**src/rtl/pipelined_prefix_adder_if.sv**
```systemverilog
// Operand/result stream bundle for pipelined_prefix_adder: valid/ready
// beats in, valid/ready results out.
interface pipelined_prefix_adder_if #(
    parameter int WIDTH = 16,
    parameter int TAG_W = 4
);
    logic             in_valid;
    logic             in_ready;
    logic [WIDTH-1:0] a;
    logic [WIDTH-1:0] b;
    logic             cin;
    logic             sub;
    logic [TAG_W-1:0] tag_in;
    logic             out_valid;
    logic             out_ready;
    logic [WIDTH-1:0] sum;
    logic             cout;
    logic             ovf;
    logic             zero;
    logic [TAG_W-1:0] tag_out;

    modport master (
        output in_valid, a, b, cin, sub, tag_in, out_ready,
        input  in_ready, out_valid, sum, cout, ovf, zero, tag_out
    );

    modport slave (
        input  in_valid, a, b, cin, sub, tag_in, out_ready,
        output in_ready, out_valid, sum, cout, ovf, zero, tag_out
    );
endinterface

```
**src/rtl/pipelined_prefix_adder.sv**
```systemverilog
// Streaming Kogge-Stone adder/subtractor: generate/propagate, clog2(WIDTH)
// prefix levels and the sum XOR spread over STAGES registers, global stall.
module pipelined_prefix_adder #(
    parameter int WIDTH  = 16,
    parameter int STAGES = 2,
    parameter int TAG_W  = 4
) (
    input logic                     clk,
    input logic                     rst_n,
    pipelined_prefix_adder_if.slave bus
);
    localparam int LEVELS = $clog2(WIDTH);

    if (WIDTH < 2 || TAG_W < 1 || STAGES < 1 || STAGES > LEVELS + 1) begin : g_param_check
        $error("pipelined_prefix_adder: WIDTH/STAGES/TAG_W out of range");
    end

    // g/p hold the partial prefix groups; hs is the untouched half-sum for the final XOR
    typedef struct packed {
        logic [WIDTH-1:0] g;
        logic [WIDTH-1:0] p;
        logic [WIDTH-1:0] hs;
        logic             cin;
        logic             a_msb;
        logic             b_msb;
        logic [TAG_W-1:0] tag;
    } beat_t;

    typedef struct packed {
        logic [WIDTH-1:0] sum;
        logic             cout;
        logic             ovf;
        logic             zero;
        logic [TAG_W-1:0] tag;
    } res_t;

    // First prefix level handled by stage s; stage s covers [lvl_lo(s), lvl_lo(s+1))
    function automatic int lvl_lo(input int s);
        return (s * LEVELS + STAGES - 1) / STAGES;
    endfunction

    // cin is folded into bit 0's generate, so WIDTH positions need only clog2(WIDTH) levels
    function automatic beat_t pre(input logic [WIDTH-1:0] a, input logic [WIDTH-1:0] b,
                                  input logic cin, input logic sub, input logic [TAG_W-1:0] tag);
        beat_t            x;
        logic [WIDTH-1:0] be;
        be      = sub ? ~b : b;
        x.hs    = a ^ be;
        x.p     = x.hs;
        x.g     = a & be;
        x.g[0]  = x.g[0] | (x.hs[0] & cin);
        x.cin   = cin;
        x.a_msb = a[WIDTH-1];
        x.b_msb = be[WIDTH-1];
        x.tag   = tag;
        return x;
    endfunction

    function automatic beat_t levels(input beat_t x, input int lo, input int hi);
        beat_t            y;
        logic [WIDTH-1:0] g_prev;
        logic [WIDTH-1:0] p_prev;
        y = x;
        for (int k = 0; k < LEVELS; k++) begin
            if (k >= lo && k < hi) begin
                g_prev = y.g;
                p_prev = y.p;
                for (int i = (1 << k); i < WIDTH; i++) begin
                    y.g[i] = g_prev[i] | (p_prev[i] & g_prev[i - (1 << k)]);
                    y.p[i] = p_prev[i] & p_prev[i - (1 << k)];
                end
            end
        end
        return y;
    endfunction

    // After all levels g[i] is the carry out of bit i
    function automatic res_t fin(input beat_t x);
        res_t r;
        r.sum  = x.hs ^ {x.g[WIDTH-2:0], x.cin};
        r.cout = x.g[WIDTH-1];
        r.ovf  = (x.a_msb == x.b_msb) && (r.sum[WIDTH-1] != x.a_msb);
        r.zero = (r.sum == '0);
        r.tag  = x.tag;
        return r;
    endfunction

    logic            en;
    logic [STAGES:1] vld_pipe;
    beat_t           in_beat;
    res_t            res_q;

    assign en            = !vld_pipe[STAGES] || bus.out_ready;
    assign bus.in_ready  = en;
    assign bus.out_valid = vld_pipe[STAGES];
    assign bus.sum       = res_q.sum;
    assign bus.cout      = res_q.cout;
    assign bus.ovf       = res_q.ovf;
    assign bus.zero      = res_q.zero;
    assign bus.tag_out   = res_q.tag;

    assign in_beat = pre(bus.a, bus.b, bus.cin, bus.sub, bus.tag_in);

    always_ff @(posedge clk or negedge rst_n) begin
        if (!rst_n) begin
            vld_pipe <= '0;
        end else if (en) begin
            vld_pipe[1] <= bus.in_valid;
            for (int s = 2; s <= STAGES; s++) vld_pipe[s] <= vld_pipe[s-1];
        end
    end

    if (STAGES == 1) begin : g_single
        always_ff @(posedge clk or negedge rst_n) begin
            if (!rst_n)                  res_q <= '0;
            else if (en && bus.in_valid) res_q <= fin(levels(in_beat, 0, LEVELS));
        end
    end else begin : g_multi
        beat_t beat_q [STAGES-1];

        always_ff @(posedge clk or negedge rst_n) begin
            if (!rst_n) begin
                for (int s = 0; s < STAGES - 1; s++) beat_q[s] <= '0;
            end else if (en) begin
                beat_q[0] <= levels(in_beat, lvl_lo(0), lvl_lo(1));
                for (int s = 1; s < STAGES - 1; s++)
                    beat_q[s] <= levels(beat_q[s-1], lvl_lo(s), lvl_lo(s + 1));
            end
        end

        // Output register only loads real beats, so it keeps the last result across bubbles
        always_ff @(posedge clk or negedge rst_n) begin
            if (!rst_n)
                res_q <= '0;
            else if (en && vld_pipe[STAGES-1])
                res_q <= fin(levels(beat_q[STAGES-2], lvl_lo(STAGES - 1), LEVELS));
        end
    end
endmodule

```
**src/flat_wrapper.sv**
```systemverilog
// flat-port wrapper written by rule: the top's interface ports become plain ports
module pipelined_prefix_adder_flat 
#(
    parameter int WIDTH  = 16,
    parameter int STAGES = 2,
    parameter int TAG_W  = 4
)
  (clk, rst_n, bus_in_valid, bus_a, bus_b, bus_cin, bus_sub, bus_tag_in, bus_out_ready, bus_in_ready, bus_out_valid, bus_sum, bus_cout, bus_ovf, bus_zero, bus_tag_out);
  pipelined_prefix_adder_if #(.WIDTH(WIDTH), .TAG_W(TAG_W)) bus_i ();
  input logic clk;
  input logic rst_n;
  input wire logic [$bits(bus_i.in_valid)-1:0] bus_in_valid;
  input wire logic [$bits(bus_i.a)-1:0] bus_a;
  input wire logic [$bits(bus_i.b)-1:0] bus_b;
  input wire logic [$bits(bus_i.cin)-1:0] bus_cin;
  input wire logic [$bits(bus_i.sub)-1:0] bus_sub;
  input wire logic [$bits(bus_i.tag_in)-1:0] bus_tag_in;
  input wire logic [$bits(bus_i.out_ready)-1:0] bus_out_ready;
  output wire logic [$bits(bus_i.in_ready)-1:0] bus_in_ready;
  output wire logic [$bits(bus_i.out_valid)-1:0] bus_out_valid;
  output wire logic [$bits(bus_i.sum)-1:0] bus_sum;
  output wire logic [$bits(bus_i.cout)-1:0] bus_cout;
  output wire logic [$bits(bus_i.ovf)-1:0] bus_ovf;
  output wire logic [$bits(bus_i.zero)-1:0] bus_zero;
  output wire logic [$bits(bus_i.tag_out)-1:0] bus_tag_out;
  assign bus_i.in_valid = bus_in_valid;
  assign bus_i.a = bus_a;
  assign bus_i.b = bus_b;
  assign bus_i.cin = bus_cin;
  assign bus_i.sub = bus_sub;
  assign bus_i.tag_in = bus_tag_in;
  assign bus_i.out_ready = bus_out_ready;
  assign bus_in_ready = bus_i.in_ready;
  assign bus_out_valid = bus_i.out_valid;
  assign bus_sum = bus_i.sum;
  assign bus_cout = bus_i.cout;
  assign bus_ovf = bus_i.ovf;
  assign bus_zero = bus_i.zero;
  assign bus_tag_out = bus_i.tag_out;
  pipelined_prefix_adder #(.WIDTH(WIDTH), .STAGES(STAGES), .TAG_W(TAG_W)) u_core (.clk(clk), .rst_n(rst_n), .bus(bus_i));
endmodule
```
**config.mk**
```make
export PLATFORM = asap7
export DESIGN_NAME = pipelined_prefix_adder_flat
export DESIGN_NICKNAME = d
export VERILOG_FILES = /design/src/rtl/pipelined_prefix_adder_if.sv /design/src/rtl/pipelined_prefix_adder.sv /design/src/flat_wrapper.sv
export SDC_FILE = /design/constraint.sdc
export NUM_CORES = 1
export LEC_CHECK = 0
export CAP_MARGIN = 20
export CORE_UTILIZATION = 55
export CORNER = WC
export CTS_CLUSTER_DIAMETER = 5
export DETAILED_ROUTE_END_ITERATION = 12
export DONT_BUFFER_PORTS = 1
export PLACE_DENSITY = 0.76
export SLEW_MARGIN = 20
export SYNTH_ARGS = -nofsm -noshare
export SYNTH_HDL_FRONTEND = slang
export SYNTH_SLANG_ARGS = --single-unit
```
**constraint.sdc**
```tcl
# times in ps, capacitances in fF
create_clock -name clk -period 422 [get_ports clk]
set_clock_uncertainty 15 [all_clocks]
set_input_delay 42.2 -clock clk [delete_from_list [all_inputs] [get_ports clk]]
set_output_delay 42.2 -clock clk [all_outputs]
set_load 1 [all_outputs]
```
# Word-level counts from Yosys, hierarchy flattened
# Index checks and enable logic that the tools add are counted.
# Widths: inputs -> output; s select.
# totals
register_bits	80
in_bits	42
out_inout_bits	25
elab_cells	162
# op_classes
eq_ne	2
muxes	1
n_bitwise	141
reduce_logical	5
# ops
operator	n
$and 1x1->1	87
$or 1x1->1	50
$xor 16x16->16	2
$and 16x16->16	1
$logic_not 16->1	1
$mux 16	1
$not 16->16	1
$logic_and 1x1->1	2
$eq 1x1->1	1
$logic_not 1->1	1
$logic_or 1x1->1	1
$ne 1x1->1	1

# Longest topological paths before layout
# Gate-level depths: netlist of run 1.
# depth
ltp_word	9
mapped_depth	7
depth_no_buf	6

# Worst setup path after synthesis of run 1
# No wires, ideal clock.
# synth_timing
path_kind	reg-to-reg
start	reg u_core.g_multi.beat_q[42] in the netlist's numbering
end	reg u_core.res_q, in the netlist u_core.bus.zero
setup_ps	33.0
arrival_ps	368.4
t_required_ps	374.0
slack_ps	5.6
path_stages_with_launch	7
path_buffers	1
synth_period_minus_slack_ps	416.4
cell_sequence	DFFASRHQNx1 OR3x1 NAND3x1 AND4x1 AND5x1 AO32x1 BUFx3
# synth_between
elab_chain_cells	4
elab_cells_between_ends	6
cone_classes	bitwise: 5; reduce/logical: 1
# synth_lines
element	line	text
start: declaration	pipelined_prefix_adder.sv:119	beat_t beat_q [STAGES-1];
start signal: indexed assignment	pipelined_prefix_adder.sv:127	beat_q[s] <= levels(beat_q[s-1], lvl_lo(s), lvl_lo(s + 1));
$and 1x1->1	pipelined_prefix_adder.sv:69	y.g[i] = g_prev[i] | (p_prev[i] & g_prev[i - (1 << k)]);
$or 1x1->1	pipelined_prefix_adder.sv:69	
$xor 16x16->16 (*)	pipelined_prefix_adder.sv:80	r.sum = x.hs ^ {x.g[WIDTH-2:0], x.cin};
$logic_not 16->1 (*)	pipelined_prefix_adder.sv:83	r.zero = (r.sum == '0);
end signal: assignment	pipelined_prefix_adder.sv:136	res_q <= fin(levels(beat_q[STAGES-2], lvl_lo(STAGES - 1), LEVELS));
end: declaration	pipelined_prefix_adder.sv:91	res_t res_q;
# Mark *: on every way between the ends. The rest lies on a longest branch, timed or not.
# A chain may end at the register's enable or synchronous reset.

# Worst setup path in the final report of run 1
# Ends and elaborated chain as after synthesis.

==> metrics.cfg, run 1 <==
[timing]
rsz0062_at_grt = no
hold_viol_final = 0
relSlewSlack = 0.4127
period_share = 0.9683
finalSetupTns_ps = 0
fmax_mhz = 2447
fin_crit_ps = 408.6
tightest_slew_ps = 187.9
setup_slack_ps = 13.38
setup_viol = 0
slew_violations = 0

[clock_network]
cts_made_buffers = 9
cts_tree = done
clkTransAtPathRegs_ps = 36
cts_max_path_buffers = 2
clockRootBuffer = BUFx4
clkSinkCount = 76
clk_latency_ps = 92
cts_htree_levels = 3

[detailed_routing]
drt_iter0_markers = 123
avgViaCountPerCell = 6.868
routed.top_layer = M5
m2_length_microns = 482
m3_length_microns = 634
dr.pass1.iters = 4
drc = 0
drt-wirelength-per-cell_microns = 1.851
routed_wl_mm = 1.294
dr_wl_m4_microns = 134
vias = 4801
antenna_left = 0

[min_path]
hp-class = in -> reg

[logic_synthesis]
synth-main-ff-cell = DFFASRHQNx1
synth_top_area_share = 0.4074
netlist-cell-type-count = 34
synth_cells = 497
ys_top_cells_by_area = DFFASRHQNx1 41%, XNOR2x2 8.2%, AO21x1 7.9%
synth.most_common_cell = DFFASRHQNx1
yosysWarnings = 1
yosys.area.top_type = DFFASRHQNx1
yosysSeqAreaShare = 0.4074
synth.avg_cell_area_sq_um = 0.1423
synth_comb_area_leader = compound AO/OA/AOI/OAI gates
synthArstFlopShare = 1.000
synth-simple-area-share = 0.1499
syn_area_sq_um = 70.71
ys_top_cells_by_count = 76 x DFFASRHQNx1, 64 x AO21x1, 62 x INVx1, 36 x XNOR2x2, 32 x OA21x2
synth-compound-area-share = 0.2559
synth.ff_latch_count = 76
yosys.area_share.adder = 0.005567
synth_xor_area_frac = 0.1074

[critical_path]
cpMaxStageDelayCell = DFFASRHQNx1
criticalPathCategory = reg -> reg
critical-path-max-stage-delay_ps = 118
cp-end-kind = flip-flop
critPathRequiredTime_ps = 470
start_kind = flip-flop
arrival_ps = 456
crit_chain = OR3x1, NAND3x1, AND4x1, AND5x1, AO32x1
cp_max_fo = 4

[floorplan]
fp.coreArea_sq_um = 124.9
io-pin-count = 67
die-area_sq_um = 177.9
start_util = 0.5660
rows = 41
dieWidth_microns = 13.34
dieHeight_microns = 13.34

[place]
pre_cts_ws_ps = 14.74
portBuffers = 0
dpl.hpwl_microns = 935
place.gp.congestion = 0.5416

[global_route]
grt_pass1_vias = 4475
track_usage = 0.09127
grt_overflow = 0
grt_pass1_wl_mm = 2.123
grt_max_degree = 77

[run]
drv_cap = 0

[final_layout]
nets = 654
drive_gt1_frac = 0.3241
fill_cells = 684
area_growth_pct = 14.06
post-route-util = 0.6456
diodes = 0

[power]
cellLeakagePower_nw = 687.0
swShare = 0.3207
combPwrFrac = 0.365
p_per_area_nw_per_um2 = 6820
ir_worst_vdd_uv = 4435
p_int_uw = 373.0
p_clk_frac = 0.228
seqPwrFrac = 0.407
p_sw_uw = 176.4

[run_status]
status = complete, no violations

-- power by group through the flow --
stage | registers [mW] | logic (mW) | clock network [mW]
finish | 0.224 | 0.201 | 0.126
detailed placement | 0.228 | 0.188 | 0
floorplan | 0.224 | 0.173 | 0
global placement | 0.227 | 0.185 | 0
global route | 0.226 | 0.212 | 0.132
CTS | 0.224 | 0.200 | 0.126
-- flip-flops by register name (all words and copies together), names as in the netlist --
register               flops
u_core.g_multi.beat_q     51
u_core.bus.sum            16
u_core.bus.tag_out         4
u_core.vld_pipe            2
u_core.bus.cout            1
u_core.bus.ovf             1
u_core.bus.zero            1
-- metrics by stage --
step | hold slack (ps) | total power [mW] | instances | instance area [sq um]
finish | 5.236 | 0.5501 | 699 | 80.66
global route | 0.3244 | 0.5701 | 699 | 80.66
CTS | 0.02644 | 0.5499 | 690 | 80.00
detailed placement | 0.8002 | 0.4152 | 632 | 74.66
global placement | 0.8089 | 0.4120 | 632 | 74.66
floorplan | -1.048 | 0.3969 | 572 | 73.99
-- repair_timing --
item / in CTS / in global routing
endpoints found under the setup margin: 0 / 1
hold buffers: 42 / 8
setup buffers: 0 / 1
hold endpoints to repair: 121 / 15
-- cells in the final DEF (no fill, tap or decap) --
master	n
NAND2x1	30
XNOR2x2	36
AND3x1	16
INVx1	62
AO22x1	11
OAI22x1	4
BUFx4	9
AO221x1	25
BUFx3	1
AND5x1	2
OR3x1	2
INVx3	1
AND2x2	31
TIEHIx1	76
BUFx2	54
OAI21x1	2
OA211x2	7
OA31x2	4
BUFx10	4
BUFx5	2
MAJx2	3
INVx2	1
AO32x1	10
NOR3x1	2
DFFASRHQNx1	76
AND4x1	2
XOR2x2	7
XNOR2x1	4
NAND3x1	2
OR3x2	1
NAND2x2	1
NOR2x2	1
NOR2x1	23
BUFx8	3
INVx4	1
AO21x1	64
AOI21x1	4
OA21x2	32
AND3x4	1
-- routing by layer --
layer | vias up | track usage
M1 | 1845 | -
M2 | 2642 | 0.2139
M3 | 276 | 0.1773
M4 | 38 | 0.02506
M5 | 0 | 0.03432
M6 | 0 | 0
M7 | - | 0
-- cell families (layout without fill, tap and decap cells) --
| kind of cell | Yosys count | after routing |
|---|---|---|
| adder cells (fa/ha/maj) | 3 | 3 |
| flip-flops | 76 | 76 |
| buffers and inverters | 93 | 138 |
| AO/OA/AOI/OAI | 163 | 163 |
| AND/OR/NAND/NOR | 114 | 114 |
| XOR/XNOR | 47 | 47 |
| other | 1 | 76 |
-- final cells by class --
type,instances,area (sq um),area share
Clock buffer,15,1.983,0.02458
Clock inverter,1,0.08748,0.001085
Inverter,64,2.843,0.03525
Multi-Input combinational cell,327,36.68,0.4548
Sequential cell,76,28.81,0.3572
Tap cell,82,2.391,0.02965
Tie cell,76,3.324,0.04121
Timing Repair Buffer,58,4.534,0.05622
-- critical path, delay by kind of cell, from the launching register on --
| kind | cells | cell delay [ps] |
|---|---|---|
| AOI/OAI and AO/OA | 1 | 37 |
| DFF | 1 | 118 |
| and+or+nand+nor | 4 | 209 |
-- worst paths after layout --
kind / startpoint / to / slack [ps] / depth (start not counted)
max: u_core.g_multi.beat_q[42] / u_core.bus.zero / 13 / 5
min: bus_b[10] / u_core.g_multi.beat_q[50] / 5 / 3
max reg2reg: u_core.g_multi.beat_q[42] / u_core.bus.zero / 13 / 5
min reg2reg: u_core.g_multi.beat_q[31] / u_core.g_multi.beat_q[31] / 69 / 1
max in group asynchronous: rst_n / u_core.bus.sum[12] / 302 / 4
min in group asynchronous: rst_n / u_core.g_multi.beat_q[3] / 19 / 4
(Power assumes the default switching activity.)
==> run 2: changes to the inputs <==
- GPL_TIMING_DRIVEN: not set -> 0
==> metrics.cfg, run 2 (synthesis gave the netlist of run 1 again) <==
[final_layout]
top_register = u_core.g_multi.beat_q
post-route-util = 0.6545  ; +0.008869
nets = 665  ; +1.7%
largest_reg_flops = 51  ; unchanged
final_cell_mix = 76 x DFFASRHQNx1, 76 x TIEHIx1, 64 x AO21x1
fill_cells = 654  ; -4.4%
drive_gt1_frac = 0.3376  ; +0.01343
diodes = 0  ; unchanged
area_growth_pct = 15.63

[global_route]
track_usage = 0.09626  ; +0.004986
grt_pass1_vias = 4582  ; +2.4%
grt_pass1_wl_mm = 2.219  ; +4.5%
grt_overflow = 0  ; unchanged
grt_max_degree = 77  ; unchanged

[timing]
fmax_mhz = 2439  ; -0.33%
fin_crit_ps = 410.0  ; +1.337 ps
relSlewSlack = 0.5194  ; +0.1067
slew_violations = 0  ; unchanged
period_share = 0.9715  ; +0.003168
hold_viol_final = 0  ; unchanged
rsz0062_at_grt = no
tightest_slew_ps = 153.8  ; -34.14 ps
setup_viol = 0  ; unchanged

[critical_path]
r2r-start = u_core.g_multi.beat_q[33]
critPathRequiredTime_ps = 471  ; about the same
criticalPathCategory = reg -> reg
cp_max_fo = 4  ; unchanged
start_kind = flip-flop
reg2regPathDepth = 5  ; unchanged
arrival_ps = 459  ; +3 ps
cp-end-kind = flip-flop
startpoint = u_core.g_multi.beat_q[33]

[power]
p_per_area_nw_per_um2 = 6673  ; -2.2%
ir_worst_vdd_uv = 4204  ; -5.2%
cellLeakagePower_nw = 713.0  ; +3.8%
p_total_uw = 545.6  ; -0.81%

[detailed_routing]
vias = 4900  ; +2.1%
m3_length_microns = 673  ; +6.2%
drc = 0  ; unchanged
drt_iter0_markers = 130  ; +5.7%
drt-wirelength-per-cell_microns = 1.932  ; +4.4%
dr.pass1.iters = 4  ; unchanged
avgViaCountPerCell = 6.901  ; +0.48%
m2_length_microns = 489  ; +1.5%
routed_wl_mm = 1.372  ; +6.0%
dr_wl_m4_microns = 167  ; +25%
antenna_left = 0  ; unchanged

[min_path]
hp-class = in -> reg
worstHoldStart = bus_a[1]
holdPathStages = 4  ; +1

[clock_network]
clkTransAtPathRegs_ps = 33  ; -3 ps
cts_made_buffers = 9  ; unchanged
cts_max_path_buffers = 2  ; unchanged
cts_tree = done
clockRootBuffer = BUFx4
clk_latency_ps = 92  ; about the same
clkSinkCount = 76  ; unchanged
cts_htree_levels = 3  ; unchanged

[run]
drv_cap = 0  ; unchanged

[floorplan]
start_util = 0.5660  ; unchanged
dieWidth_microns = 13.34  ; unchanged
die-area_sq_um = 177.9  ; unchanged
dieHeight_microns = 13.34  ; unchanged
io-pin-count = 67  ; unchanged
rows = 41  ; unchanged
fp.coreArea_sq_um = 124.9  ; unchanged

[run_status]
status = complete, no violations

[place]
portBuffers = 0  ; unchanged
dpl.hpwl_mm = 1.034  ; +11%
place.gp.congestion = 0.5795  ; +7.0%

-- run 2: cell types whose count changed in the layout (fill, tap and decap cells not counted), moves of 2 or more --
cell    delta
BUFx5      -2
BUFx2      +5
BUFx6f     +5
BUFx8      +2
BUFx10     -3
BUFx3      +5
-- run 2: per-stage QoR --
stage / hold slack [ps] / setup WS [ps] / TNS, ps / area [sq um] / cells
2_1_floorplan: -1.048 / 5.637 / 0 / 73.99 / 572
3_3_place_gp: 1.281 / -16.95 / -64.77 / 76.38 / 654
3_5_place_dp: 1.590 / -19.05 / -237.6 / 76.38 / 654
4_1_cts: 1.935 / 3.721 / 0 / 81.74 / 710
5_1_grt: 0.1342 / 1.290 / 0 / 81.76 / 710
6_report: 2.891 / 12.04 / 0 / 81.76 / 710
-- run 2: timing repair --
action                                 in CTS  in global routing
pin swaps                                   8                  1
setup buffers                               9                  0
setup endpoints to repair                  41                  8
hold buffers                               32                  0
endpoints found under the hold margin      92                  0
-- run 2: cell type report --
class / instances / area (sq um) / area share
Buffer: 28 / 2.449 / 0.02996
Timing Repair Buffer: 41 / 3.237 / 0.03959
Tie cell: 76 / 3.324 / 0.04066
Inverter: 64 / 2.829 / 0.03459
Multi-Input combinational cell: 327 / 36.86 / 0.4508
Tap cell: 82 / 2.391 / 0.02924
Sequential cell: 76 / 28.81 / 0.3524
Clock buffer: 16 / 1.866 / 0.02282
-- run 2: power breakdown --
part           switching, mW  internal, mW  leakage, nW
Clock                 0.0527        0.0616         31.8
Combinational          0.100         0.108          498
Sequential            0.0231         0.199          183
-- run 2: metal layers --
metal | track usage | vias up | part of all wire
M1 | - | 1868 | -
M2 | 0.2207 | 2660 | 0.36
M3 | 0.1943 | 335 | 0.49
M4 | 0.02909 | 37 | 0.12
M5 | 0.02899 | 0 | 0.031
M6 | 0 | 0 | 0
M7 | 0 | - | 0
-- run 2: worst paths after layout --
| check | endpoint | slack, ps |
|---|---|---|
| max reg2reg | u_core.bus.ovf | 12 |
| max | u_core.bus.ovf | 12 |
| min in group asynchronous | u_core.bus.tag_out[1] | 5 |
| min | u_core.g_multi.beat_q[40] | 3 |
| min reg2reg | u_core.bus.cout | 70 |
| max in group asynchronous | u_core.g_multi.beat_q[51] | 332 |
-- run 2: worst max-delay path, cell delays in order (launching register included) --
cell and delay [ps]:
DFFASRHQNx1 113, OR3x2 74, NAND2x1 25, AO221x1 67
AND3x1 48, OA31x2 39
==> run 3: changes to the inputs <==
- SETUP_SLACK_MARGIN: not set -> 20.0
==> metrics.cfg, run 3 (synthesis gave the netlist of run 1 again) <==
[run_status]
status = complete, no violations

[final_layout]
drive_gt1_frac = 0.3516  ; +0.01398
largest_reg_flops = 51  ; unchanged
final_cell_mix = 76 x DFFASRHQNx1, 76 x TIEHIx1, 68 x BUFx2
nets = 677  ; +1.8%
diodes = 0  ; unchanged
area_growth_pct = 17.26
top_register = u_core.g_multi.beat_q

[floorplan]
fp.coreArea_sq_um = 124.9  ; unchanged
dieHeight_microns = 13.34  ; unchanged
io-pin-count = 67  ; unchanged
start_util = 0.5660  ; unchanged
dieWidth_microns = 13.34  ; unchanged
die-area_sq_um = 177.9  ; unchanged
rows = 41  ; unchanged

[critical_path]
critical-path-max-stage-delay_ps = 118  ; +4 ps
critPathRequiredTime_ps = 470  ; about the same
r2r-start = u_core.g_multi.beat_q[42]
reg2regPathDepth = 5  ; unchanged
crit_chain = OA21x2, XNOR2x2, AND4x1, AND5x1, AO32x1
start_kind = flip-flop
cpMaxStageDelayCell = DFFASRHQNx1
path_buf_inv = 0  ; unchanged
cp-end-kind = flip-flop
cp_max_fo = 4  ; unchanged
r2r_end = u_core.bus.zero
criticalPathCategory = reg -> reg
arrival_ps = 452  ; -7 ps
reg2reg_setup_slack_ps = 18  ; +6 ps
critical-path-top-delay-family = flip-flops

[detailed_routing]
m3_length_microns = 693  ; +3.0%
dr_wl_m4_microns = 174  ; +4.2%
antenna_left = 0  ; unchanged
vias = 4994  ; +1.9%
dr.pass1.iters = 4  ; unchanged
routed_wl_mm = 1.405  ; +2.4%
drt-wirelength-per-cell_microns = 1.946  ; +0.70%
avgViaCountPerCell = 6.917  ; +0.22%
drc = 0  ; unchanged
drt_iter0_markers = 112  ; -14%
m2_length_microns = 497  ; +1.6%

[run]
drv_cap = 0  ; unchanged

[power]
p_sw_uw = 178.5  ; +1.3%
seqPwrFrac = 0.404  ; -0.004
swShare = 0.3234  ; +0.0003987
cellLeakagePower_nw = 732.9  ; +2.8%
p_per_area_nw_per_um2 = 6657  ; -0.25%
p_int_uw = 372.7  ; +1.1%
p_clk_frac = 0.208  ; about the same
combPwrFrac = 0.388  ; +0.006
ir_worst_vdd_uv = 4855  ; +15%
p_total_uw = 551.9  ; +1.2%

[clock_network]
cts_made_buffers = 9  ; unchanged
cts_tree = done
cts_max_path_buffers = 2  ; unchanged
clk_latency_ps = 92  ; about the same
clockRootBuffer = BUFx4
clkSinkCount = 76  ; unchanged
clkTransAtPathRegs_ps = 34  ; +2 ps
cts_htree_levels = 3  ; unchanged

[global_route]
grt_max_degree = 77  ; unchanged
track_usage = 0.09826  ; +0.002005
grt_overflow = 0  ; unchanged
grt_pass1_wl_mm = 2.261  ; +1.9%
grt_pass1_vias = 4721  ; +3.0%

[timing]
hold_viol_final = 0  ; unchanged
relSlewSlack = 0.5295  ; +0.01012
slew_violations = 0  ; unchanged
tightest_slew_ps = 150.6  ; -3.239 ps
setup_viol = 0  ; unchanged
finalSetupTns_ps = 0  ; unchanged
period_share = 0.9565  ; -0.01500
rsz0062_at_grt = yes
fin_crit_ps = 403.6  ; -6.330 ps
fmax_mhz = 2478  ; +1.6%

[place]
dpl.hpwl_mm = 1.052  ; +1.7%
place.gp.congestion = 0.5828  ; +0.57%
portBuffers = 0  ; unchanged

[min_path]
worstHoldStart = bus_b[6]
hp-class = in -> reg
worstHoldEndpoint = u_core.g_multi.beat_q[47]
holdPathStages = 3  ; -1

[run 3: area by class of cell]
type,instances,area [sq um]
timing repair buffer,53,4.141
clock buffer,16,1.866
sequential,76,28.81
multi-input combinational,327,36.87
buffer,28,2.683
tie,76,3.324
inverter,64,2.829
fill,647,42.02
tap,82,2.391
[run 3: worst register-to-register path, stage delays in order, from the launching register on]
cell,delay (ps)
DFFASRHQNx1,118
OA21x2,52
XNOR2x2,46
AND4x1,44
AND5x1,64
AO32x1,38
[run 3: per-layer routing]
metal,track usage,share of wire,up-vias
M7,0,0,-
M6,0,0,0
M5,0.02528,0.028,0
M4,0.02685,0.12,41
M3,0.2027,0.49,350
M2,0.2268,0.35,2710
M1,-,-,1893
[run 3: power by group through the flow]
stage | Combinational [mW] | Clock, mW | Sequential [mW]
final | 0.214 | 0.115 | 0.223
after global routing | 0.225 | 0.121 | 0.226
after CTS | 0.211 | 0.115 | 0.223
after detailed placement | 0.193 | 0 | 0.228
after global placement | 0.190 | 0 | 0.227
after floorplan | 0.173 | 0 | 0.224
[run 3: stage by stage]
| stage | setup WS (ps) | cell area [sq um] | cells | hold WS (ps) | util |
|---|---|---|---|---|---|
| after floorplan | 7.355 | 73.99 | 572 | -1.048 | - |
| after global placement | -15.54 | 76.38 | 654 | 1.116 | 0.6114 |
| after detailed placement | -17.19 | 76.38 | 654 | 1.434 | 0.6114 |
| after CTS | 15.68 | 82.20 | 716 | 1.830 | 0.6580 |
| after global routing | 5.879 | 82.92 | 722 | 0.1591 | 0.6637 |
| final | 18.37 | 82.92 | 722 | 2.853 | 0.6637 |
[run 3: worst max-delay path by stage]
stage          slack [ps]               to                 startpoint  cells past startpoint
5_1_grt                 6  u_core.bus.zero  u_core.g_multi.beat_q[42]                      6
4_1_cts                16  u_core.bus.zero  u_core.g_multi.beat_q[41]                      5
2_1_floorplan           7  u_core.bus.zero  u_core.g_multi.beat_q[42]                      6
3_5_place_dp          -17  u_core.bus.zero  u_core.g_multi.beat_q[42]                      6
6_report               18  u_core.bus.zero  u_core.g_multi.beat_q[42]                      5
3_3_place_gp          -16  u_core.bus.zero  u_core.g_multi.beat_q[42]                      6
[run 3: timing repair]
action | in CTS | in global routing
gates cloned | 0 | 1
pin swaps | 12 | 8
endpoints found under the setup margin | 53 | 30
hold buffers | 31 | 3
setup buffers | 16 | 2
hold endpoints to repair | 92 | 2
